Note: the PDK is modified. The flow below ran on ASAP7 with modified .lib files, in which the cells' delays, pin capacitances and power were randomly rescaled. The results are therefore not those of the original ASAP7. The other PDK files (.lef, .gds, wire RC) are unchanged.

==> src/rtl/imem_pkg.sv <==
// imem_pkg: shared loader states and instruction-memory defaults
package imem_pkg;
  typedef enum logic [2:0] {IDLE, LEN, DATA, WRITE, DONE} state_t;
  localparam int DEPTH_DEF = 16;
  localparam int ADDR_W_DEF = 4;
  localparam int BYTES_PER_WORD = 4;
endpackage

==> src/rtl/imem_ram.sv <==
// imem_ram: single-clock instruction RAM, one write port, one registered read port
module imem_ram #(
  parameter int DEPTH = 16,
  parameter int ADDR_W = 4
) (
  input  logic              clk,
  input  logic              rst,
  input  logic              we,
  input  logic [ADDR_W-1:0] waddr,
  input  logic [31:0]       wdata,
  input  logic [ADDR_W-1:0] raddr,
  output logic [31:0]       rdata
);
  logic [31:0] mem [DEPTH] = '{default: '0};
  // Only the read register resets; a same-cycle read sees the pre-write word.
  always_ff @(posedge clk) begin
    if (we) mem[waddr] <= wdata;
    rdata <= rst ? '0 : mem[raddr];
  end
endmodule

==> src/rtl/imem_loader.sv <==
// imem_loader: byte-stream loader filling the instruction RAM, with fetch read port
module imem_loader import imem_pkg::*; #(
  parameter int DEPTH = DEPTH_DEF,
  parameter int ADDR_W = ADDR_W_DEF
) (
  input  logic              clk,
  input  logic              reset,
  input  logic              start,
  input  logic [7:0]        rx_data,
  input  logic              rx_valid,
  output logic              rx_ready,
  input  logic [31:0]       index,
  output logic [31:0]       InstrReg,
  output logic              cpu_hold,
  output logic              load_done,
  output logic              load_err,
  output logic [ADDR_W:0]   words_loaded
);
  state_t state;
  logic [ADDR_W-1:0] addr;
  logic [1:0] byte_idx;
  logic [ADDR_W:0] remaining;
  logic [ADDR_W:0] length;
  logic [31:0] word;
  logic unused_index;
  assign unused_index = ^index[31:ADDR_W];
  assign rx_ready = state == LEN || state == DATA;
  assign cpu_hold = state != IDLE;
  assign load_done = state == DONE;
  always_ff @(posedge clk) begin
    if (reset) begin
      state <= IDLE;
      addr <= '0;
      byte_idx <= '0;
      remaining <= '0;
      length <= '0;
      word <= '0;
      load_err <= 1'b0;
      words_loaded <= '0;
    end else begin
      case (state)
        IDLE: if (start) begin
          state <= LEN;
          load_err <= 1'b0;
          addr <= '0;
          byte_idx <= '0;
        end
        LEN: if (rx_valid) begin
          if (rx_data == 8'd0 || rx_data > 8'(DEPTH)) begin
            load_err <= 1'b1;
            state <= IDLE;
          end else begin
            remaining <= rx_data[ADDR_W:0];
            length <= rx_data[ADDR_W:0];
            addr <= '0;
            state <= DATA;
          end
        end
        DATA: if (rx_valid) begin
          word <= {word[23:0], rx_data};
          byte_idx <= byte_idx + 2'd1;
          if (byte_idx == 2'(BYTES_PER_WORD - 1)) state <= WRITE;
        end
        WRITE: begin
          addr <= addr + 1'b1;
          remaining <= remaining - 1'b1;
          state <= remaining == (ADDR_W+1)'(1) ? DONE : DATA;
        end
        DONE: begin
          words_loaded <= length;
          state <= IDLE;
        end
        default: state <= IDLE;
      endcase
    end
  end
  imem_ram #(.DEPTH(DEPTH), .ADDR_W(ADDR_W)) u_ram (
    .clk(clk),
    .rst(reset),
    .we(state == WRITE),
    .waddr(addr),
    .wdata(word),
    .raddr(index[ADDR_W-1:0]),
    .rdata(InstrReg)
  );
endmodule
==> config.mk <==
export PLATFORM = asap7
export DESIGN_NAME = imem_loader
export DESIGN_NICKNAME = d
export VERILOG_FILES = /design/src/rtl/imem_pkg.sv /design/src/rtl/imem_ram.sv /design/src/rtl/imem_loader.sv
export SDC_FILE = /design/constraint.sdc
export NUM_CORES = 1
export LEC_CHECK = 0
export ABC_AREA = 1
export BUFFER_PORTS_ARGS = -buffer_cell BUFx2_ASAP7_75t_R
export CORE_UTILIZATION = 50
export CORNER = TC
export CTS_BUF_LIST = BUFx16f_ASAP7_75t_R
export CTS_CLUSTER_SIZE = 16
export DETAILED_ROUTE_END_ITERATION = 10
export HOLD_SLACK_MARGIN = 2.0
export PLACE_DENSITY = 0.73
export SLEW_MARGIN = 20
export SYNTH_ARGS = -nofsm -noshare
export SYNTH_HDL_FRONTEND = slang
export SYNTH_HIERARCHICAL = 1
export SYNTH_MINIMUM_KEEP_SIZE = 0
export SYNTH_SLANG_ARGS = --single-unit
export TC_NLDM_LIB_FILES = /design/modified/asap7sc7p5t_AO_RVT_TT_nldm_211120.lib /design/modified/asap7sc7p5t_INVBUF_RVT_TT_nldm_220122.lib /design/modified/asap7sc7p5t_OA_RVT_TT_nldm_211120.lib /design/modified/asap7sc7p5t_SIMPLE_RVT_TT_nldm_211120.lib /design/modified/asap7sc7p5t_SEQ_RVT_TT_nldm_220123.lib
==> constraint.sdc <==
# times in ps, capacitances in fF
create_clock -name clk -period 550 [get_ports clk]
set_clock_uncertainty 20 [all_clocks]
set_input_delay 82.5 -clock clk [delete_from_list [all_inputs] [get_ports clk]]
set_output_delay 82.5 -clock clk [all_outputs]
set_load 3 [all_outputs]
==> asap7_excerpts/config.mk <==
# Excerpt of asap7/config.mk
# A value set with ?= is a default, which the design's own settings replace.
export DONT_USE_CELLS          = *x1p*_ASAP7* *xp*_ASAP7*
export DONT_USE_CELLS          += SDF* ICG*
export MIN_ROUTING_LAYER       ?= M2
export MIN_CLK_ROUTING_LAYER   ?= M4
export MAX_ROUTING_LAYER       ?= M7
==> asap7_excerpts/tech.lef <==
# Excerpt of asap7/lef/asap7_tech_1x_201209.lef
LAYER M2
  TYPE ROUTING ;
  DIRECTION HORIZONTAL ;
  WIDTH 0.018 ;
  PITCH 0.045 0.036 ;
END M2
LAYER M3
  TYPE ROUTING ;
  DIRECTION VERTICAL ;
  PITCH 0.036 ;
  WIDTH 0.018 ;
END M3
LAYER M4
  TYPE ROUTING ;
  DIRECTION HORIZONTAL ;
  PITCH 0.048 ;
  WIDTH 0.024 ;
END M4
LAYER M5
  TYPE ROUTING ;
  DIRECTION VERTICAL ;
  PITCH 0.048 ;
  WIDTH 0.024 ;
END M5
LAYER M6
  TYPE ROUTING ;
  DIRECTION HORIZONTAL ;
  PITCH 0.064 ;
  WIDTH 0.032 ;
END M6
LAYER M7
  TYPE ROUTING ;
  DIRECTION VERTICAL ;
  PITCH 0.064 ;
  WIDTH 0.032 ;
  TYPE ROUTING ;
  DIRECTION VERTICAL ;
END M7
# Excerpt of asap7/lef/asap7sc7p5t_28_R_1x_220121a.lef
SITE asap7sc7p5t
  CLASS CORE ;
  SIZE 0.054 BY 0.270 ;
END asap7sc7p5t
==> asap7_excerpts/setRC.tcl <==
# Excerpt of asap7/setRC.tcl
# Resistance in kohm and capacitance in fF, per um of wire. Final timing uses extracted values instead.
set_layer_rc -layer M2 -resistance 4.62311E-02 -capacitance 1.84542E-01
set_layer_rc -layer M3 -resistance 3.63251E-02 -capacitance 1.53955E-01
set_layer_rc -layer M4 -resistance 2.03083E-02 -capacitance 1.89434E-01
set_layer_rc -layer M5 -resistance 1.93005E-02 -capacitance 1.71593E-01
set_layer_rc -layer M6 -resistance 1.18619E-02 -capacitance 1.76146E-01
set_layer_rc -layer M7 -resistance 1.25311E-02 -capacitance 1.47030E-01
set_wire_rc -signal -resistance 3.23151E-02 -capacitance 1.73323E-01
set_wire_rc -clock -resistance 5.13971E-02 -capacitance 1.44549E-01
==> asap7_excerpts/modified/cells.lib <==
/* modified .lib (not the original values) */
/* An excerpt, not the whole library; the values are the modified ones that the flow read. It holds,
   for a selection of cell families, the type with the most instances after synthesis (run 1). Some
   cells of the worst setup path after layout (run 1) are included. Some of that path's arcs have
   their delay table, with only the index points near the path's slews and loads. Of an arc's
   conditions, only those that set its delay on the path are kept. Further tables are examples, with
   their first few index points only. Units and nominal conditions, the same in each file, are given
   once. Other cells, attributes and tables are omitted. */
/* /design/modified/asap7sc7p5t_AO_RVT_TT_nldm_211120.lib (modified) */
library (asap7sc7p5t_AO_RVT_TT_nldm_211120) {
  delay_model : table_lookup;
  capacitive_load_unit (1,ff);
  leakage_power_unit : "1pW";
  time_unit : "1ps";
  voltage_unit : "1V";
  input_threshold_pct_fall : 50;
  input_threshold_pct_rise : 50;
  nom_voltage : 0.7;
  output_threshold_pct_fall : 50;
  output_threshold_pct_rise : 50;
  slew_lower_threshold_pct_fall : 10;
  slew_lower_threshold_pct_rise : 10;
  slew_upper_threshold_pct_fall : 90;
  slew_upper_threshold_pct_rise : 90;
  lu_table_template (delay_template_7x7_x1) {
    variable_1 : input_net_transition;
    variable_2 : total_output_net_capacitance;
  }
  power_lut_template (power_template_7x7_x1) {
    variable_1 : input_transition_time;
    variable_2 : total_output_net_capacitance;
  }
  cell (AO21x1_ASAP7_75t_R) {
    area : 0.08748;
    leakage_power () {
      value : 240.239;
    }
    pin (Y) {
      direction : output;
      function : "(A1 * A2) + (B)";
      timing () {
        related_pin : "A1";
        timing_sense : positive_unate;
        timing_type : combinational;
        cell_rise (delay_template_7x7_x1) {
          index_1 ("5, 10, 20");
          index_2 ("0.72, 1.44");
          values ( \
            "14.6408, 17.5144", \
            "15.6136, 18.4858", \
            "17.4006, 20.2759" \
          );
        }
      }
      internal_power () {
        related_pin : "B";
        when : "(!A1 * !A2)";
        rise_power (power_template_7x7_x1) {
          index_1 ("5, 10, 20");
          index_2 ("0.72, 1.44");
          values ( \
            "0.0838898, 0.0872546", \
            "0.080437, 0.0836117", \
            "0.0770539, 0.0797296" \
          );
        }
      }
    }
    pin (A1) {
      direction : input;
      capacitance : 0.67279;
      rise_capacitance : 0.67279;
      fall_capacitance : 0.66245;
    }
    pin (A2) {
      direction : input;
      capacitance : 0.689724;
      rise_capacitance : 0.689724;
      fall_capacitance : 0.689228;
    }
    pin (B) {
      direction : input;
      capacitance : 0.690592;
      rise_capacitance : 0.683057;
      fall_capacitance : 0.690592;
    }
  }
}
/* /design/modified/asap7sc7p5t_INVBUF_RVT_TT_nldm_220122.lib (modified) */
library (asap7sc7p5t_INVBUF_RVT_TT_nldm_211120) {
  lu_table_template (delay_template_7x7_x1) {
    variable_1 : input_net_transition;
    variable_2 : total_output_net_capacitance;
  }
  cell (BUFx2_ASAP7_75t_R) {
    area : 0.0729;
    leakage_power () {
      value : 231.924;
    }
    pin (Y) {
      direction : output;
      function : "A";
    }
    pin (A) {
      direction : input;
      capacitance : 0.523593;
      rise_capacitance : 0.523593;
      fall_capacitance : 0.523545;
    }
  }
  cell (BUFx6f_ASAP7_75t_R) {
    area : 0.1458;
    pin (Y) {
      direction : output;
      function : "A";
      timing () {
        related_pin : "A";
        timing_sense : positive_unate;
        timing_type : combinational;
        cell_fall (delay_template_7x7_x1) {
          index_1 ("20, 40");
          index_2 ("46.08, 92.16");
          values ( \
            "70.6043, 108.762", \
            "80.1058, 118.456" \
          );
        }
      }
    }
    pin (A) {
      direction : input;
      capacitance : 1.17881;
      rise_capacitance : 1.17766;
      fall_capacitance : 1.17881;
    }
  }
  cell (INVx1_ASAP7_75t_R) {
    area : 0.04374;
    leakage_power () {
      value : 76.7382;
    }
    pin (Y) {
      direction : output;
      function : "!A";
    }
    pin (A) {
      direction : input;
      capacitance : 0.60133;
      rise_capacitance : 0.60133;
      fall_capacitance : 0.601058;
    }
  }
  cell (INVx2_ASAP7_75t_R) {
    area : 0.05832;
    pin (Y) {
      direction : output;
      function : "!A";
      timing () {
        related_pin : "A";
        timing_sense : negative_unate;
        timing_type : combinational;
        cell_rise (delay_template_7x7_x1) {
          index_1 ("20, 40, 80");
          index_2 ("1.44, 2.88, 5.76");
          values ( \
            "15.499, 20.7469, 29.0927", \
            "20.8165, 28.1169, 38.9357", \
            "28.0349, 38.1396, 53.3404" \
          );
        }
      }
    }
    pin (A) {
      direction : input;
      capacitance : 1.15703;
      rise_capacitance : 1.15703;
      fall_capacitance : 1.15586;
    }
  }
}
/* /design/modified/asap7sc7p5t_OA_RVT_TT_nldm_211120.lib (modified) */
library (asap7sc7p5t_OA_RVT_TT_nldm_211120) {
  lu_table_template (delay_template_7x7_x1) {
    variable_1 : input_net_transition;
    variable_2 : total_output_net_capacitance;
  }
  cell (OA21x2_ASAP7_75t_R) {
    area : 0.10206;
    leakage_power () {
      value : 272.068;
    }
    pin (Y) {
      direction : output;
      function : "(A1 * B) + (A2 * B)";
      timing () {
        related_pin : "B";
        timing_sense : positive_unate;
        timing_type : combinational;
        when : "(A1 * !A2)";
        cell_rise (delay_template_7x7_x1) {
          index_1 ("40, 80, 160");
          index_2 ("1.44, 2.88");
          values ( \
            "32.8106, 36.9711", \
            "39.6398, 43.9135", \
            "49.1819, 53.6581" \
          );
        }
      }
    }
    pin (A1) {
      direction : input;
      capacitance : 0.521403;
      rise_capacitance : 0.514316;
      fall_capacitance : 0.521403;
    }
    pin (A2) {
      direction : input;
      capacitance : 0.549798;
      rise_capacitance : 0.548889;
      fall_capacitance : 0.549798;
    }
    pin (B) {
      direction : input;
      capacitance : 0.538295;
      rise_capacitance : 0.538295;
      fall_capacitance : 0.531204;
    }
  }
}
/* /design/modified/asap7sc7p5t_SIMPLE_RVT_TT_nldm_211120.lib (modified) */
library (asap7sc7p5t_SIMPLE_RVT_TT_nldm_211120) {
  lu_table_template (delay_template_7x7_x1) {
    variable_1 : input_net_transition;
    variable_2 : total_output_net_capacitance;
  }
  power_lut_template (power_template_7x7_x1) {
    variable_1 : input_transition_time;
    variable_2 : total_output_net_capacitance;
  }
  cell (AND2x2_ASAP7_75t_R) {
    area : 0.08748;
    leakage_power () {
      value : 215.692;
    }
    pin (Y) {
      direction : output;
      function : "(A * B)";
    }
    pin (A) {
      direction : input;
      capacitance : 0.492993;
      rise_capacitance : 0.492993;
      fall_capacitance : 0.479505;
    }
    pin (B) {
      direction : input;
      capacitance : 0.536848;
      rise_capacitance : 0.536546;
      fall_capacitance : 0.536848;
    }
  }
  cell (AND3x1_ASAP7_75t_R) {
    area : 0.08748;
    pin (Y) {
      direction : output;
      function : "(A * B * C)";
      timing () {
        related_pin : "C";
        timing_sense : positive_unate;
        timing_type : combinational;
        cell_rise (delay_template_7x7_x1) {
          index_1 ("40, 80");
          index_2 ("11.52, 23.04");
          values ( \
            "74.7985, 120.684", \
            "79.8125, 125.728" \
          );
        }
      }
    }
    pin (A) {
      direction : input;
      capacitance : 0.60155;
      rise_capacitance : 0.600884;
      fall_capacitance : 0.60155;
    }
    pin (B) {
      direction : input;
      capacitance : 0.564075;
      rise_capacitance : 0.564075;
      fall_capacitance : 0.551923;
    }
    pin (C) {
      direction : input;
      capacitance : 0.563336;
      rise_capacitance : 0.563336;
      fall_capacitance : 0.550063;
    }
  }
  cell (NAND2x1_ASAP7_75t_R) {
    area : 0.08748;
    leakage_power () {
      value : 202.543;
    }
    pin (Y) {
      direction : output;
      function : "(!A) + (!B)";
      timing () {
        related_pin : "B";
        timing_sense : negative_unate;
        timing_type : combinational;
        cell_rise (delay_template_7x7_x1) {
          index_1 ("160, 320");
          index_2 ("0.72, 1.44, 2.88");
          values ( \
            "46.2248, 58.3621, 77.3109", \
            "65.5798, 81.3769, 107.674" \
          );
        }
      }
      internal_power () {
        related_pin : "B";
        rise_power (power_template_7x7_x1) {
          index_1 ("5, 10, 20");
          index_2 ("0.72, 1.44");
          values ( \
            "0.219101, 0.227817", \
            "0.210482, 0.21731", \
            "0.201955, 0.20715" \
          );
        }
      }
    }
    pin (A) {
      direction : input;
      capacitance : 1.0793;
      rise_capacitance : 1.0793;
      fall_capacitance : 1.03983;
    }
    pin (B) {
      direction : input;
      capacitance : 1.07946;
      rise_capacitance : 1.07784;
      fall_capacitance : 1.07946;
    }
  }
  cell (NAND2x2_ASAP7_75t_R) {
    area : 0.1458;
    pin (Y) {
      direction : output;
      function : "(!A) + (!B)";
      timing () {
        related_pin : "B";
        timing_sense : negative_unate;
        timing_type : combinational;
        cell_fall (delay_template_7x7_x1) {
          index_1 ("80, 160");
          index_2 ("1.44, 2.88");
          values ( \
            "22.3387, 29.7572", \
            "26.925, 37.1034" \
          );
        }
      }
    }
    pin (A) {
      direction : input;
      capacitance : 2.09503;
      rise_capacitance : 2.09503;
      fall_capacitance : 2.01382;
    }
    pin (B) {
      direction : input;
      capacitance : 2.22308;
      rise_capacitance : 2.22157;
      fall_capacitance : 2.22308;
    }
  }
  cell (NOR2x1_ASAP7_75t_R) {
    area : 0.08748;
    leakage_power () {
      value : 90.2691;
    }
    pin (Y) {
      direction : output;
      function : "(!A * !B)";
      timing () {
        related_pin : "A";
        timing_sense : negative_unate;
        timing_type : combinational;
        cell_rise (delay_template_7x7_x1) {
          index_1 ("5, 10");
          index_2 ("0.72, 1.44, 2.88");
          values ( \
            "11.6802, 15.211, 22.1669", \
            "13.5724, 17.1312, 24.1233" \
          );
        }
      }
    }
    pin (A) {
      direction : input;
      capacitance : 1.31178;
      rise_capacitance : 1.2625;
      fall_capacitance : 1.31178;
    }
    pin (B) {
      direction : input;
      capacitance : 1.33251;
      rise_capacitance : 1.33251;
      fall_capacitance : 1.32927;
    }
  }
  cell (OR3x1_ASAP7_75t_R) {
    area : 0.08748;
    leakage_power () {
      value : 141.265;
    }
    pin (Y) {
      direction : output;
      function : "(A) + (B) + (C)";
      timing () {
        related_pin : "A";
        timing_sense : positive_unate;
        timing_type : combinational;
        cell_rise (delay_template_7x7_x1) {
          index_1 ("5, 10");
          index_2 ("0.72, 1.44, 2.88");
          values ( \
            "19.1588, 23.5656, 31.9402", \
            "21.5718, 25.9703, 34.3581" \
          );
        }
      }
    }
    pin (A) {
      direction : input;
      capacitance : 0.603339;
      rise_capacitance : 0.603339;
      fall_capacitance : 0.6012;
    }
    pin (B) {
      direction : input;
      capacitance : 0.564123;
      rise_capacitance : 0.552578;
      fall_capacitance : 0.564123;
    }
    pin (C) {
      direction : input;
      capacitance : 0.564415;
      rise_capacitance : 0.551792;
      fall_capacitance : 0.564415;
    }
  }
  cell (XNOR2x2_ASAP7_75t_R) {
    area : 0.16038;
    leakage_power () {
      value : 435.228;
    }
    pin (Y) {
      direction : output;
      function : "(A * B) + (!A * !B)";
      timing () {
        related_pin : "A";
        timing_sense : positive_unate;
        timing_type : combinational;
        when : "B";
        cell_rise (delay_template_7x7_x1) {
          index_1 ("5, 10, 20");
          index_2 ("1.44, 2.88, 5.76");
          values ( \
            "35.974, 42.0451, 52.4712", \
            "37.8707, 43.9411, 54.3692", \
            "41.5639, 47.6141, 58.0035" \
          );
        }
      }
    }
    pin (A) {
      direction : input;
      capacitance : 1.245;
      rise_capacitance : 1.23954;
      fall_capacitance : 1.245;
    }
    pin (B) {
      direction : input;
      capacitance : 1.20365;
      rise_capacitance : 1.20365;
      fall_capacitance : 1.06979;
    }
  }
}
/* /design/modified/asap7sc7p5t_SEQ_RVT_TT_nldm_220123.lib (modified) */
library (asap7sc7p5t_SEQ_RVT_TT_nldm_220123) {
  lu_table_template (delay_template_7x7) {
    variable_1 : input_net_transition;
    variable_2 : total_output_net_capacitance;
  }
  power_lut_template (passive_power_template_7x1) {
    variable_1 : input_transition_time;
  }
  cell (DFFHQNx1_ASAP7_75t_R) {
    area : 0.2916;
    leakage_power () {
      value : 303.253;
    }
    pin (QN) {
      direction : output;
      function : "IQN";
      timing () {
        related_pin : "CLK";
        timing_sense : non_unate;
        timing_type : rising_edge;
        cell_fall (delay_template_7x7) {
          index_1 ("10, 20");
          index_2 ("2.88, 5.76");
          values ( \
            "80.1017, 96.5049", \
            "84.4197, 100.827" \
          );
        }
      }
    }
    pin (CLK) {
      direction : input;
      capacitance : 0.436757;
      rise_capacitance : 0.43651;
      fall_capacitance : 0.436757;
      internal_power () {
        when : "(!D * !QN)";
        fall_power (passive_power_template_7x1) {
          index_1 ("5, 10, 20");
          values ( \
            "0.545145, 0.541885, 0.536281" \
          );
        }
      }
    }
    pin (D) {
      direction : input;
      capacitance : 0.514116;
      rise_capacitance : 0.514116;
      fall_capacitance : 0.51125;
    }
    ff (IQN,IQNN) {
      clocked_on : "CLK";
      next_state : "!D";
    }
  }
}
# results with the modified .lib
== Yosys cells after proc, flatten, opt, wreduce, memory -nomap -nowiden ==
Memory sizes are Yosys's and may differ from the RTL's. A register that Yosys moved wholly into a read port is not among the register bits.
Cells that the tools add are included.

* Flip-flop bits (word level): 57
* Memory bits (writable): 512
* Memories kept: 1

{| class="wikitable"
|+ Memories
! name !! words !! width !! rd ports !! clocked after memory_dff !! write ports !! line !! text
|-
| u_ram.mem || 16 || 32 || 1 || 1 || 1 || imem_ram.sv:14 || <nowiki>logic [31:0] mem [DEPTH] = '{default: '0};</nowiki>
|}

* Add/sub/neg operators: 3
* $lt $le $gt $ge: 1
* Equality and inequality tests: 12
* Multiplexer cells: 23
* Bitwise gates (word level): 1
* Reductions and logical operators: 16

{| class="wikitable"
|+ Operators with widths
! cell !! count
|-
| $mux W3 || 5
|-
| $mux W4 || 3
|-
| $pmux W3 S4 || 1
|-
| $pmux W4 S3 || 1
|-
| $reduce_and A4 Y1 || 3
|-
| $mux W5 || 2
|-
| $pmux W5 S2 || 1
|-
| $reduce_and A3 Y1 || 3
|-
| $gt A8 B5 Y1 const B || 1
|-
| $logic_not A8 Y1 || 1
|-
| $ne A2 B2 Y1 const B || 4
|-
| $eq A3 B2 Y1 const B || 2
|-
| $mux W2 || 3
|-
| $reduce_bool A2 Y1 || 3
|-
| $reduce_bool A3 Y1 || 2
|-
| $eq A5 B1 Y1 const B || 1
|-
| $mux W1 || 5
|-
| $sub A5 B1 Y5 const B || 1
|-
| $add A4 B1 Y4 const B || 1
|-
| $ne A2 B1 Y1 const B || 2
|-
| $pmux W2 S2 || 1
|-
| $eq A3 B1 Y1 const B || 1
|-
| $eq A3 B3 Y1 const B || 1
|-
| $logic_not A3 Y1 || 1
|-
| other kinds (6) || 7
|}

== Logic depth before layout (Yosys ltp) ==
Gate-level depths: netlist (run 1).

* Depth after elaboration: 5
* Depth in mapped cells: 11

== Hierarchy ==
The synthesis (run 1) kept the hierarchy.

{| class="wikitable"
|+ Modules (own cells, without submodules)
! module !! instances !! cells each !! area each (µm²)
|-
| imem_ram || 1 || 2777 || 371.688
|-
| imem_loader || 1 || 331 || 40.897
|}

== Worst setup path after synthesis (run 1) ==
Ideal clock, no wire load.

* Path kind: reg-to-reg
* Start point: register state[1]
* End point: memory u_ram.mem[13][23]
* Arrival: 407.3 ps
* Setup slack: 96.2 ps
* Stages on the path, launching flop included: 11
* Buffers on the path: 4
* Period minus slack after synthesis: 453.8 ps
* Cells stage by stage: DFFHQNx1 > BUFx6f > INVx3 > AND3x1 > BUFx10 > AND3x1 > BUFx4f > NAND2x2 > BUFx3 > NAND2x1 > OA21x2

* Cells in the longest elaborated chain, start to end: 3

{| class="wikitable"
|+ RTL lines
! item !! line !! text
|-
| start, declared || imem_loader.sv:19 || <nowiki>state_t state;</nowiki>
|-
| start signal, assigned || imem_loader.sv:67 || <nowiki>state <= remaining == (ADDR_W+1)'(1) ? DONE : DATA;</nowiki>
|-
| $eq A3 B2 Y1 || imem_loader.sv:80 || <nowiki>.we(state == WRITE),</nowiki>
|-
| $mux W1 || imem_ram.sv:17 || <nowiki>if (we) mem[waddr] <= wdata;</nowiki>
|-
| $mux W1 (not written as such) || imem_ram.sv:17 ||
|-
| end, declared || imem_ram.sv:14 ||
|}

No other way between the ends.

== Worst setup path in the final report (run 1) ==
* Start point: register state[0]
* End point: memory u_ram.mem[0][30]

Same word-level chain as after synthesis.

== The excerpt's cells in the synthesized netlist (run 1) ==
{| class="wikitable"
|+ Cells by type
! library cell !! count !! area (µm²)
|-
| DFFHQNx1 || 601 || 175.252
|-
| NAND2x1 || 397 || 34.730
|-
| AO21x1 || 374 || 32.718
|-
| OA21x2 || 320 || 32.659
|-
| NOR2x1 || 233 || 20.383
|-
| BUFx2 || 187 || 13.632
|-
| AND2x2 || 141 || 12.335
|-
| INVx1 || 133 || 5.817
|-
| AND3x1 || 49 || 4.287
|-
| BUFx6f || 26 || 3.791
|-
| NAND2x2 || 11 || 1.604
|-
| INVx2 || 7 || 0.408
|-
| XNOR2x2 || 1 || 0.160
|-
| OR3x1 || 1 || 0.087
|-
| types not in the excerpt (21) || 627 || 74.722
|-
| all cells || 3108 || 412.585
|}

== Slew, load and delay along the final worst setup path (run 1) ==
Loads are pin plus wire capacitance. Wire resistance can move a delay away from a plain table lookup.

* Path kind: reg-to-reg
* Clock arrival at the launching flip-flop: 126.0 ps

{| class="wikitable"
|+ Arcs
! library cell !! timing arc !! transitions !! wire delay to the input (ps) !! input transition (ps) !! fanout !! output load (fF) !! cell delay (ps)
|-
| DFFHQNx1 || CLK to QN || rise to fall || 0.0 || 19.8 || 5 || 3.99 || 90.4
|-
| INVx2 || A to Y || fall to rise || 0.4 || 57.5 || 4 || 3.53 || 35.3
|-
| AND3x1 || A to Y || rise to rise || 0.2 || 41.9 || 5 || 3.88 || 45.9
|-
| AND3x1 || C to Y || rise to rise || 0.8 || 42.1 || 7 || 12.37 || 77.0
|-
| NAND2x2 || B to Y || rise to fall || 0.9 || 119.9 || 2 || 1.98 || 27.9
|-
| BUFx6f || A to Y || fall to fall || 0.1 || 38.1 || 44 || 54.79 || 67.1
|-
| NAND2x1 || B to Y || fall to rise || 38.0 || 160.8 || 1 || 0.76 || 47.0
|-
| OA21x2 || B to Y || rise to rise || 0.1 || 50.6 || 1 || 0.98 || 33.3
|}

* Arrival: 590.5 ps
* Required time: 632.0 ps
* Setup slack: 41.5 ps

# results with the modified .lib
==> results by stage, run 1 <==
Status:
- The flow ran to the end, and the final reports show no timing, DRC or antenna violations.

Critical path:
- The slowest stage of the critical path is the DFFHQNx1_ASAP7_75t_R cell.
- The highest fanout seen on the critical path is 44.
- In this design, the stage delay of the slowest critical-path cell is approximately 90 ps.
- Data on the critical path arrives at its endpoint at between 500 and 600 ps.
- The number of cell instances on the worst register-to-register path is 7.
- For the worst setup path, the data required time is around 630 ps.
- The class of the most critical setup path is reg2reg.
- STA classifies the critical path startpoint as a register.
- The kind of capture point of the worst setup path is a register.
- The most repeated library cell on the critical path is AND3x1_ASAP7_75t_R.
- The signal on the critical path passes through INVx2 > AND3x1 > AND3x1 > NAND2x2 > BUFx6f > NAND2x1 > OA21x2.

Floorplan:
- Row generation in the floorplan step produced 106 rows.
- The initial utilization of the core area, before any placement, comes to approximately 50%.
- In this run the count of I/O pins placed on the die edge is 85.
- The core region is ~820 sq um.
- The overall die height is slightly above 30 um.
- The die covers between 900 and 1000 sq um.
- The horizontal die dimension is about 31 um.

Clocking:
- Buffers added to address setup during post-CTS repair amount to 0.
- The clock latency on the worst-skew pair is ~130 ps.
- After clock tree synthesis, the clock-pin slew on the worst setup and hold paths is ~20 ps.
- The CTS buffer count is 43.
- The CTS root buffer is BUFx16f_ASAP7_75t_R.
- The number of H-tree branching levels is 2.
- TritonCTS built the clock tree.
- Counting along the longest clock path gives a buffer depth of 3.
- CTS saw 601 sinks.

Yosys:
- Of all flip-flops after synthesis, the portion carrying an async set or reset was 0%.
- The cell count after synthesis came out at 3108.
- The total of warnings raised by yosys is 33.
- The mean instance size in the synthesized netlist is between 0.1 and 0.15 sq um.
- The most used flip-flop cell after synthesis is DFFHQNx1_ASAP7_75t_R.
- The net count of the mapped netlist is 3152.
- The number of distinct library cells after synthesis is 35.
- The sequential fraction of the synthesis area is 42.5%.
- After synthesis the netlist holds a flip-flop and latch count of around 600.
- The synthesized area is 413 sq um.

Final layout:
- The number of cells in the finished layout apart from fillers is around 3300.
- The fraction of final layout cells sized beyond drive strength 1 is a little under a quarter.
- In the layout the commonest cells are DFFHQNx1_ASAP7_75t_R (601), NAND2x1_ASAP7_75t_R (397), AO21x1_ASAP7_75t_R (374).
- Leaving out fill and tap cells, the most frequent cell in the layout is DFFHQNx1_ASAP7_75t_R.
- The number of nets in the finished design is between 3000 and 4000.
- The antenna cell count is 0.
- From synthesis to final layout, the design area changed by 3.02%.

Timing:
- The slew of the pin with the lowest slew margin is 269 ps.
- Setup repair after global routing left no endpoint under its margin.
- The clock period could shrink to ~500 ps.
- The summed negative setup slack over all endpoints is 0 ps.
- Derived from the worst setup path, the maximum achievable clock frequency is 1970 MHz.
- The worst path setup slack after routing is around 42 ps.
- The worst slew margin relative to its limit is around 16%.
- The hold violation total from the final report is 0.
- Setup violations remaining at the end of the flow were counted as 0.
- The post-route clock period utilization is between 90 and 100%.
- The number of pins with negative max-slew slack in the final report is 0.

Detailed routing:
- The residual DRC count is 0.
- The via count is 26534.
- In the detailed route, the total length drawn on M3 is between 4000 and 5000 um.
- After the first detailed-routing iteration, the DRC count stood at approximately 490.
- The detailed-routing iteration count for the pre-antenna-repair pass is 4.
- The post-detailed-route via-to-cell ratio is roughly 8.1.
- The detail route stage leaves a number of antenna-violating nets equal to 0.
- The total routed wirelength is 8550 um.
- The routed length on M4 is roughly 870 um.
- In the final routing, the length of wire on M2 measures about 3300 um.
- After detailed routing, the average wire length per cell comes to 2.60 um.

Power:
- The power per cell area is ~6500 nW/um^2.
- The maximum vdd drop is 3.10 mV.
- The analysis attributes to cell leakage a power of around 640 nW.

Min path:
- Counting instances, the worst hold path has a depth of 4.
- The class of the tightest hold or removal check is in2reg.

Global route:
- The via count of the first global-routing pass came to 24245.
- Entering global routing, the biggest net connects 60 pins.
- The global routing usage summed across all routing layers is 10.9%.
- The first-pass GRT wire length is roughly 13000 um.
- Global routing finished with a remaining overflow of 0.

Flow run:
- Across the run, the number of max-cap violations was 0.

Place:
- The routability-driven placement congestion ratio is roughly 0.55.
- Summed over all nets, the half-perimeter wirelength after detailed placement is 5160 um.
- After detailed placement, the design holds a cell count of 3213.
- The pre-CTS setup slack is 64.1 ps.
- Port buffering added 56 buffers.
per-layer routing:
layer	vias up	part of all wire (%)	GRT usage (%)
M7	-	0	0
M6	0	0	0
M5	0	1.4	1.27
M4	118	10	2.04
M3	1472	50	22.8
M2	14897	39	26.6
M1	10047	-	-
registers in the layout, indices dropped and copies added, names as in the netlist:
signal,count
load_err,1
remaining,5
word,32
length,5
u_ram/mem,512
addr,4
u_ram/rdata,32
byte_idx,2
words_loaded,5
state,3
where the power goes:
| part | leakage [nW] | total, mW | switching [mW] | internal (mW) |
|---|---|---|---|---|
| clock | 38.5 | 0.903 | 0.441 | 0.462 |
| combinational | 436 | 0.466 | 0.282 | 0.183 |
| sequential | 170 | 1.41 | 0.0529 | 1.36 |
timing repair:
| item | in CTS | in global routing |
|---|---|---|
| setup endpoints to repair | 0 | 0 |
| gates resized for setup | 0 | 0 |
| hold buffers | 20 | 0 |
| endpoints found under the hold margin | 20 | 0 |
final timing paths:
kind	startpoint	to	slack, ps
min reg2reg	u_ram/mem[0][2]	u_ram/mem[0][2]	46
max	state[0]	u_ram/mem[0][30]	42
max reg2reg	state[0]	u_ram/mem[0][30]	42
min	rx_data[2]	length[2]	13
through the flow:
step                power [mW]  util, %  hold slack [ps]  cell area [sq um]
floorplan                 1.87        -             44.5                413
detailed placement        1.92     49.8             47.0                409
finish                    2.78     51.8             13.4                425
global placement          1.91     49.8             46.3                409
global route              2.85     51.8             8.00                425
CTS                       2.78     51.7             2.94                425
cell families after synthesis:
family / after synthesis / synth area share, %
XOR/XNOR: 2 / 0.0777
AND/OR/NAND/NOR: 840 / 18.1
flip-flops: 601 / 42.5
AO/OA/AOI/OAI: 1216 / 31.1
buffers and inverters: 449 / 8.22
critical path, delay by kind of cell (launching register included):
family,cells,cell delay [ps]
AOI/OAI and AO/OA,1,33
buffers and inverters,2,102
DFF,1,90
and+or+nand+nor,4,198
cell type report:
class | instances | area, sq um
Clock buffer | 43 | 13.8
Clock inverter | 5 | 0.583
Fill cell | 3929 | 396
Inverter | 147 | 7.12
Multi-Input combinational cell | 2058 | 203
Sequential cell | 601 | 175
Tap cell | 266 | 7.76
Timing Repair Buffer | 165 | 17.1
synth_stat cells (49+ instances only):
cell type             number  area share [%]
AND2x2_ASAP7_75t_R       141             3.0
AND3x1_ASAP7_75t_R        49             1.0
AO21x1_ASAP7_75t_R       374             7.9
AOI21x1_ASAP7_75t_R      344             9.7
BUFx2_ASAP7_75t_R        187             3.3
BUFx3_ASAP7_75t_R         56             1.2
DFFHQNx1_ASAP7_75t_R     601              42
INVx1_ASAP7_75t_R        133             1.4
NAND2x1_ASAP7_75t_R      397             8.4
NOR2x1_ASAP7_75t_R       233             4.9
OA21x2_ASAP7_75t_R       320             7.9
OAI21x1_ASAP7_75t_R      103             2.9
OAI22x1_ASAP7_75t_R       64             2.3
Note: power is estimated with default switching activity, not from simulation.
==> inputs of run 2 (changes only) <==
--- a/config.mk
+++ b/config.mk
@@ -7,13 +7,13 @@
 export LEC_CHECK = 0
 export ABC_AREA = 1
 export BUFFER_PORTS_ARGS = -buffer_cell BUFx2_ASAP7_75t_R
-export CORE_UTILIZATION = 50
+export CORE_UTILIZATION = 60
 export CORNER = TC
 export CTS_BUF_LIST = BUFx16f_ASAP7_75t_R
 export CTS_CLUSTER_SIZE = 16
 export DETAILED_ROUTE_END_ITERATION = 10
 export HOLD_SLACK_MARGIN = 2.0
-export PLACE_DENSITY = 0.73
+export PLACE_DENSITY = 0.84
 export SLEW_MARGIN = 20
 export SYNTH_ARGS = -nofsm -noshare
 export SYNTH_HDL_FRONTEND = slang
# results with the modified .lib
==> run 2 against run 1 <==
Net effect:
- utilization rose by 11 points
- die area down 16%
- first-iteration DRC count fell by 7.1%
- total power rose by 0.23%
- register-to-register slack got worse by 16 ps
- critical path depth is the same
- maximum frequency fell by 3.1%
- hold slack got worse by 2.5 ps
- clock-buffer cell count is 2 higher
==> results by stage, run 2 (same netlist as run 1, synthesis figures left out) <==
Critical path:
- The worst setup path is launched from a register.
- The worst endpoint data arrival time is 606 ps (+15 ps).
- The highest fanout seen on the critical path came to 17 (-61%).
- The most repeated library cell on the critical path is AND3x1_ASAP7_75t_R.
- The largest individual stage delay along the critical path comes from the cell NAND2x2_ASAP7_75t_R.
- The data required time of the worst path is 631 ps (about the same).
- The count of buffer and inverter cells on the critical path was 2 (unchanged).
- The signal on the critical path passes through INVx2 > AND3x1 > AND3x1 > NAND2x2 > BUFx6f > NAND2x1 > OA21x2.
- The cell type group with the largest total delay on the critical path is simple AND/OR/NAND/NOR gates.
- The setup path with the least slack is of type reg2reg.
- The largest stage delay on the critical path is 89 ps (about the same).
- The kind of capture point of the worst setup path is a register.

Clocking:
- The clock tree from TritonCTS is built.
- The number of buffers inserted to repair setup after CTS is 0 (unchanged).
- The number of buffers between clock root and the deepest sink was 3 (unchanged).
- The CTS buffer count is 43 (unchanged).
- The number of H-tree branching levels is 2 (unchanged).
- The total number of clock tree sinks is 601 (unchanged).
- The CTS root buffer is BUFx16f_ASAP7_75t_R.
- The clock latency on the worst-skew pair is 125 ps (-2 ps).
- The clock transition at the registers of the reported paths is 19 ps (about the same).

Power:
- The net switching power is 766 uW (-1.2%).
- The power consumption is 2.78 mW (+0.23%).
- The power per cell area is 6550 nW/um^2 (+0.19%).
- The static leakage was 650 nW (+0.74%).
- The logic gate share of total power was 16.8% (about the same).
- The total internal power is 2.02 mW (+0.79%).
- The clock network power share is 32.6% (about the same).
- The switching portion of total power is 27.5% (-0.40 points).
- The maximum vdd drop is 3.28 mV (+5.8%).
- The sequential share of power is 50.7% (about the same).

Detailed routing:
- The post-detailed-route via-to-cell ratio came to 8.18 (+1.2%).
- The total routed wirelength came to 8340 um (-2.5%).
- The average wire per cell in the routed design is 2.56 um (-1.6%).
- The remaining antenna violation count after routing is 0 (unchanged).
- The detailed-routing iteration count for the pre-antenna-repair pass was 4 (unchanged).
- The via count is 26600 (+0.25%).
- The detailed router's first-iteration violation count is 456 (-7.1%).
- The residual DRC count is 0 (unchanged).

Final layout:
- The number of nets in the finished design is 3055 (-0.16%).
- The largest registers in the layout are u_ram/mem: 512 flops, u_ram/rdata: 32 flops, word: 32 flops.
- The top cell types in the final layout, fill and taps aside, are DFFHQNx1_ASAP7_75t_R (601), NAND2x1_ASAP7_75t_R (397), AO21x1_ASAP7_75t_R (374).
- Ranked by flip-flop count, first place goes to u_ram/mem.
- The antenna cell count is 0 (unchanged).
- The number of flip-flops under the largest register name is 512 (unchanged).
- The fraction of final layout cells sized beyond drive strength 1 is 23.4% (-0.14 points).
- The number of fillers in the final layout is 3224 (-18%).
- The area added between synthesis and finish is 3.06% (about the same).
- The most common library cell in the layout ignoring fill and taps is DFFHQNx1_ASAP7_75t_R.

Flow run:
- The max-capacitance violation count is 0 (unchanged).

Global route:
- The pin count of the biggest net entering global routing is 128 (+110%).
- The global routing usage summed across all routing layers is 12.4% (+1.6 points).
- The first-pass GRT wire length is 12900 um (-1.7%).
- The via count of the first global-routing pass is 24404 (+0.66%).
- The final global-route overflow total came to 0 (unchanged).

Place:
- The number of port buffers is 56 (unchanged).
- The routability-driven placement congestion ratio came to 0.567 (+3.1%).
- The detailed placement HPWL came to 5080 um (-1.6%).

Floorplan:
- The initial core utilization was 60.8% (+11 points).
- The die area is 796 sq um (-16%).
- The overall die height is 28.2 um (-8.1%).
- The total core area is 679 sq um (-17%).
- The number of rows created at floorplan is 96 (-9.4%).
- The horizontal die dimension came to 28.2 um (-8.1%).
- The I/O pin count is 85 (unchanged).

Timing:
- The minimum clock period was 525 ps (+16.2 ps).
- The slew of the pin with the lowest slew margin is 247 ps (-22.1 ps).
- The worst slew margin relative to its limit is 22.9% (+6.9 points).
- Setup repair after global routing left no endpoint under its margin.
- The achievable frequency came to 1910 MHz (-3.1%).
- The number of setup violations in the final report is 0 (unchanged).
- The summed negative setup slack over all endpoints is 0 ps (unchanged).
- The post-route clock period utilization is 95.4% (+3.0 points).
- The hold violation total from the final report was 0 (unchanged).
- The number of pins with negative max-slew slack in the final report was 0 (unchanged).

Min path:
- The class of the tightest hold or removal check is in2reg.

Status:
- The flow ran to the end, and the final reports show no timing, DRC or antenna violations.
[run 2: cell count changes in the layout (fill, tap and decap cells not counted), sizes merged]
cell / before / now
INV: 152 / 148
BUF: 208 / 205
[run 2: cell type report]
type                       instances  area, sq um  area share [%]
multi-input combinational       2058          203            47.8
clock inverter                     1        0.102          0.0240
inverter                         147         7.12            1.67
tap                              241         7.03            1.65
sequential                       601          175            41.2
timing repair buffer             160         17.9            4.20
clock buffer                      45         14.4            3.39
[run 2: worst register-to-register path: cells and delay by family (launching register included)]
kind	cells	stage delay, ps
DFF	1	88
buffers and inverters	2	118
and+or+nand+nor	4	247
AOI/OAI and AO/OA	1	29
[run 2: routing by layer]
layer | wire [um] | GRT usage, %
M5 | 154 | 1.90
M6 | 3 | 0
M2 | 2990 | 29.1
M3 | 4340 | 27.3
M7 | 2 | 0
M4 | 846 | 1.71
[run 2: worst paths after layout]
kind	startpoint	to	slack, ps	cells past startpoint
hold / removal	rx_data[7]	word[7]	11	3
hold reg to reg	u_ram/mem[8][4]	u_ram/mem[8][4]	46	1
setup reg to reg	state[0]	u_ram/mem[0][6]	25	7
setup / recovery	state[0]	u_ram/mem[0][6]	25	7
[run 2: power groups by stage]
| stage | clock network [mW] | registers, mW | logic (mW) |
|---|---|---|---|
| final | 0.908 | 1.41 | 0.467 |
| after global routing | 0.944 | 1.41 | 0.486 |
| after global placement | 0 | 1.46 | 0.452 |
| after detailed placement | 0 | 1.46 | 0.459 |
| after floorplan | 0 | 1.45 | 0.416 |
| after CTS | 0.907 | 1.41 | 0.462 |
[run 2: repair_timing]
item | CTS | global route
endpoints found under the hold margin | 22 | 0
gates resized for setup | 0 | 0
setup endpoints to repair | 0 | 0
hold buffers | 20 | 0
[run 2: stage by stage]
stage / hold slack [ps] / cell area (sq um) / cells / utilization, % / worst slack, ps
final: 10.9 / 425 / 3253 / 62.6 / 25.3
after global routing: 3.63 / 425 / 3253 / 62.6 / 10.5
after CTS: 3.13 / 425 / 3249 / 62.6 / 25.9
after detailed placement: 46.7 / 409 / 3183 / 60.2 / 34.7
after global placement: 46.1 / 409 / 3183 / 60.2 / 42.6
after floorplan: 44.5 / 413 / 3108 / - / 96.2
==> inputs of run 3 (changes only) <==
--- a/config.mk
+++ b/config.mk
@@ -5,7 +5,6 @@
 export SDC_FILE = /design/constraint.sdc
 export NUM_CORES = 1
 export LEC_CHECK = 0
-export ABC_AREA = 1
 export BUFFER_PORTS_ARGS = -buffer_cell BUFx2_ASAP7_75t_R
 export CORE_UTILIZATION = 60
 export CORNER = TC
# results with the modified .lib
==> run 3 against run 2 <==
Net effect:
- synthesized cell count decreased by 6.0%
- global-route usage decreased by 0.74 points
- sequential cell count unchanged
- combinational power is 78% lower
- register-to-register slack barely moved
- hold slack gained 2.4 ps
- sequential power is 11% lower
- clock-buffer cell count fell by 2
- via count decreased by 8.1%
- maximum frequency about the same
- design area fell by 7.9%
- final cell count down 7.5%
==> results by stage, run 3 <==
Status:
- The flow ran to the end, and the final reports show no timing, DRC or antenna violations.

Critical path:
- The cell type group with the largest total delay on the critical path is simple AND/OR/NAND/NOR gates.
- The worst endpoint data arrival time was 617 ps (+11 ps).
- The highest fanout seen on the critical path is 20 (+3).
- The number of cell instances on the worst register-to-register path was 7 (unchanged).
- The critical path is of the reg2reg type.
- The worst setup path endpoint is u_ram/mem[2][20].
- The count of buffer and inverter cells on the critical path was 2 (unchanged).
- The worst register-to-register path begins at state[1].
- The startpoint class of the critical path is a register.
- The largest stage delay on the critical path is 93 ps (+4 ps).
- The kind of capture point of the worst setup path is a register.
- The data required time of the worst path came to 642 ps (+11 ps).
- In this run the critical register-to-register path is captured at u_ram/mem[2][20].
- The slack of the worst reg-to-reg path is 26 ps (about the same).
- The signal on the critical path passes through OR3x1 > INVx1 > AND3x1 > AND2x2 > BUFx6f > NOR2x1 > AO21x1.
- The cell depth of the worst setup path is 7 (unchanged).
- For this design, the slowest cell found on the critical path is DFFHQNx1_ASAP7_75t_R.
- The timing startpoint of the critical path is state[1].

Yosys:
- The async set or reset register ratio after synthesis came to 0% (unchanged).
- The number of distinct library cells after synthesis is 36 (+2.9%).
- The library cell with the highest instance count after synthesis is AO21x1_ASAP7_75t_R.
- The synthesized area is 392 sq um (-5.0%).
- The library cell with the largest summed area after synthesis is DFFHQNx1_ASAP7_75t_R.
- By area the synthesized netlist is led by DFFHQNx1_ASAP7_75t_R (45%), AO21x1_ASAP7_75t_R (18%), NOR2x1_ASAP7_75t_R (12%), AND2x2_ASAP7_75t_R (6.1%), BUFx2_ASAP7_75t_R (3.5%).
- The mean instance size in the synthesized netlist is 0.134 sq um (+1.1%).
- The gate count of the mapped netlist is 2922 (-6.0%).
- The commonest cells after synthesis are AO21x1_ASAP7_75t_R (808), DFFHQNx1_ASAP7_75t_R (601), NOR2x1_ASAP7_75t_R (525).
- The sequential fraction of the synthesis area is 44.7% (+2.2 points).
- The synthesis-stage register bit count was 601 (unchanged).
- The area share of the largest cell type after synthesis is 44.7% (+2.2 points).
- The total of warnings raised by yosys is 33 (unchanged).
- Among all flip-flop cells after synthesis, the most frequent one is DFFHQNx1_ASAP7_75t_R.
- The net count of the mapped netlist is 2966 (-5.9%).

Final layout:
- The fraction of final layout cells sized beyond drive strength 1 is 20.1% (-3.2 points).
- The number of cells in the finished layout apart from fillers is 3008 (-7.5%).
- The post-route cell area is 392 sq um (-7.9%).
- The library cell used most frequently in the layout, excluding fill and tap cells, is AO21x1_ASAP7_75t_R.
- The number of flip-flops under the largest register name is 512 (unchanged).
- The area added between synthesis and finish is -0.0742%.
- The number of nets in the finished design is 2814 (-7.9%).
- The antenna cell count came to 0 (unchanged).
- The top cell types in the final layout, fill and taps aside, are AO21x1_ASAP7_75t_R (808), DFFHQNx1_ASAP7_75t_R (601), NOR2x1_ASAP7_75t_R (525).
- The largest registers in the layout are u_ram/mem: 512 flops, u_ram/rdata: 32 flops, word: 32 flops.
- The most flop-heavy register is u_ram/mem.

Floorplan:
- The overall die height is 27.6 um (-2.3%).
- The initial core utilization is 60.6% (-0.17 points).
- The die area was 760 sq um (-4.6%).
- The I/O pin count is 85 (unchanged).
- The total core area is 647 sq um (-4.7%).
- The number of rows created at floorplan is 94 (-2.1%).
- The horizontal die dimension is 27.6 um (-2.3%).

Clocking:
- The clock latency on the worst-skew pair came to 126 ps (about the same).
- The clock transition at the registers of the reported paths is 21 ps (about the same).
- The CTS buffer count is 43 (unchanged).
- The total number of clock tree sinks is 601 (unchanged).
- The post-cts gate resize count came to 0 (unchanged).
- The number of buffers between clock root and the deepest sink is 3 (unchanged).
- The number of buffers inserted to repair setup after CTS was 0 (unchanged).
- TritonCTS built the clock tree.
- Clock tree synthesis selected as its root buffer the cell BUFx16f_ASAP7_75t_R.
- The number of H-tree branching levels is 2 (unchanged).
- The hold buffer count at CTS came to 10 (-50%).

Detailed routing:
- The remaining antenna violation count after routing is 0 (unchanged).
- The detailed router's first-iteration violation count is 723 (+59%).
- The via count was 24452 (-8.1%).
- The routed length on M3 came to 3680 um (-15%).
- The residual DRC count is 0 (unchanged).
- The average wire per cell in the routed design is 2.50 um (-2.3%).
- The M2 wire length is 2780 um (-6.9%).
- The total routed wirelength is 7530 um (-9.7%).
- The detailed-routing iteration count for the pre-antenna-repair pass was 4 (unchanged).
- The post-detailed-route via-to-cell ratio is 8.13 (-0.59%).
- The routed length on M4 came to 927 um (+9.6%).

Global route:
- The pin count of the biggest net entering global routing is 156 (+22%).
- The final global-route overflow total is 0 (unchanged).
- The first-pass GRT wire length is 11700 um (-9.1%).
- The global routing usage summed across all routing layers is 11.7% (-0.74 points).
- The via count of the first global-routing pass is 22667 (-7.1%).

Place:
- The number of port buffers came to 56 (unchanged).
- The routability-driven placement congestion ratio is 0.559 (-1.4%).
- The total instance count after detailed placement is 2951 (-7.3%).
- The detailed placement HPWL came to 4370 um (-14%).
- The cell area reported after detailed placement is 376 sq um (-7.9%).

Power:
- The power per cell area is 5730 nW/um^2 (-12%).
- The maximum vdd drop is 3.40 mV (+3.6%).
- The static leakage was 614 nW (-5.5%).

Timing:
- The worst slew margin relative to its limit is 18.9% (-4.0 points).
- Setup repair after global routing left no endpoint under its margin.
- The minimum clock period came to 524 ps (-0.224 ps).
- The number of setup violations in the final report is 0 (unchanged).
- The number of pins with negative max-slew slack in the final report was 0 (unchanged).
- The summed negative setup slack over all endpoints was 0 ps (unchanged).
- The post-route clock period utilization was 95.4% (about the same).
- The achievable frequency is 1910 MHz (about the same).
- The slew of the pin with the lowest slew margin came to 260 ps (+12.8 ps).
- The hold violation total from the final report was 0 (unchanged).

Flow run:
- The max-capacitance violation count was 0 (unchanged).

Min path:
- The min-delay analysis places its worst path in the category in2reg.
[run 3: tightest hold or removal path, cell delays in order]
cell and delay [ps]:
BUFx2_ASAP7_75t_R 27, BUFx3_ASAP7_75t_R 53, AOI21x1_ASAP7_75t_R 13
[run 3: layout make-up]
cell class / count / area [sq um]
inverter: 94 / 4.24
sequential: 601 / 175
timing repair buffer: 130 / 13.5
clock inverter: 4 / 0.889
fill: 2910 / 255
tap: 236 / 6.88
clock buffer: 43 / 13.8
multi-input combinational: 1900 / 177
[run 3: logic make-up after synthesis]
kind of cell	synth area share, %
compound gates	25.1
simple gates	20.0
flops	44.7
buf+inv	10.1
xor+xnor	0.0855
[run 3: worst min-delay path by stage]
stage / depth (start not counted) / from / to
final: 3 / reset / remaining[3]
after floorplan: 1 / load_err / load_err
after CTS: 3 / reset / addr[1]
after detailed placement: 1 / load_err / load_err
after global routing: 3 / reset / addr[1]
after global placement: 1 / load_err / load_err
[run 3: metal layers]
metal | up-vias | share of wire [%] | track usage (%)
M7 | - | 0.040 | 0.0292
M6 | 4 | 0 | 0
M5 | 4 | 1.7 | 1.59
M4 | 143 | 12 | 2.58
M3 | 1597 | 49 | 24.6
M2 | 13313 | 37 | 28.0
M1 | 9391 | - | -
[run 3: report_power, final]
group / switching, mW / internal [mW] / leakage [nW] / total (mW)
clock network: 0.432 / 0.462 / 38.5 / 0.894
logic: 0.0702 / 0.0333 / 406 / 0.104
registers: 0.00910 / 1.24 / 169 / 1.25
total: 0.511 / 1.73 / 614 / 2.25
[run 3: per-stage QoR]
stage | setup WS, ps | utilization, % | hold slack [ps] | power [mW]
floorplan | 47.0 | - | 49.1 | 1.37
global placement | 54.9 | 58.2 | 51.4 | 1.40
detailed placement | 46.8 | 58.2 | 51.5 | 1.40
CTS | 27.4 | 60.6 | 3.34 | 2.25
global route | 10.0 | 60.6 | 8.46 | 2.29
finish | 25.5 | 60.6 | 13.3 | 2.25
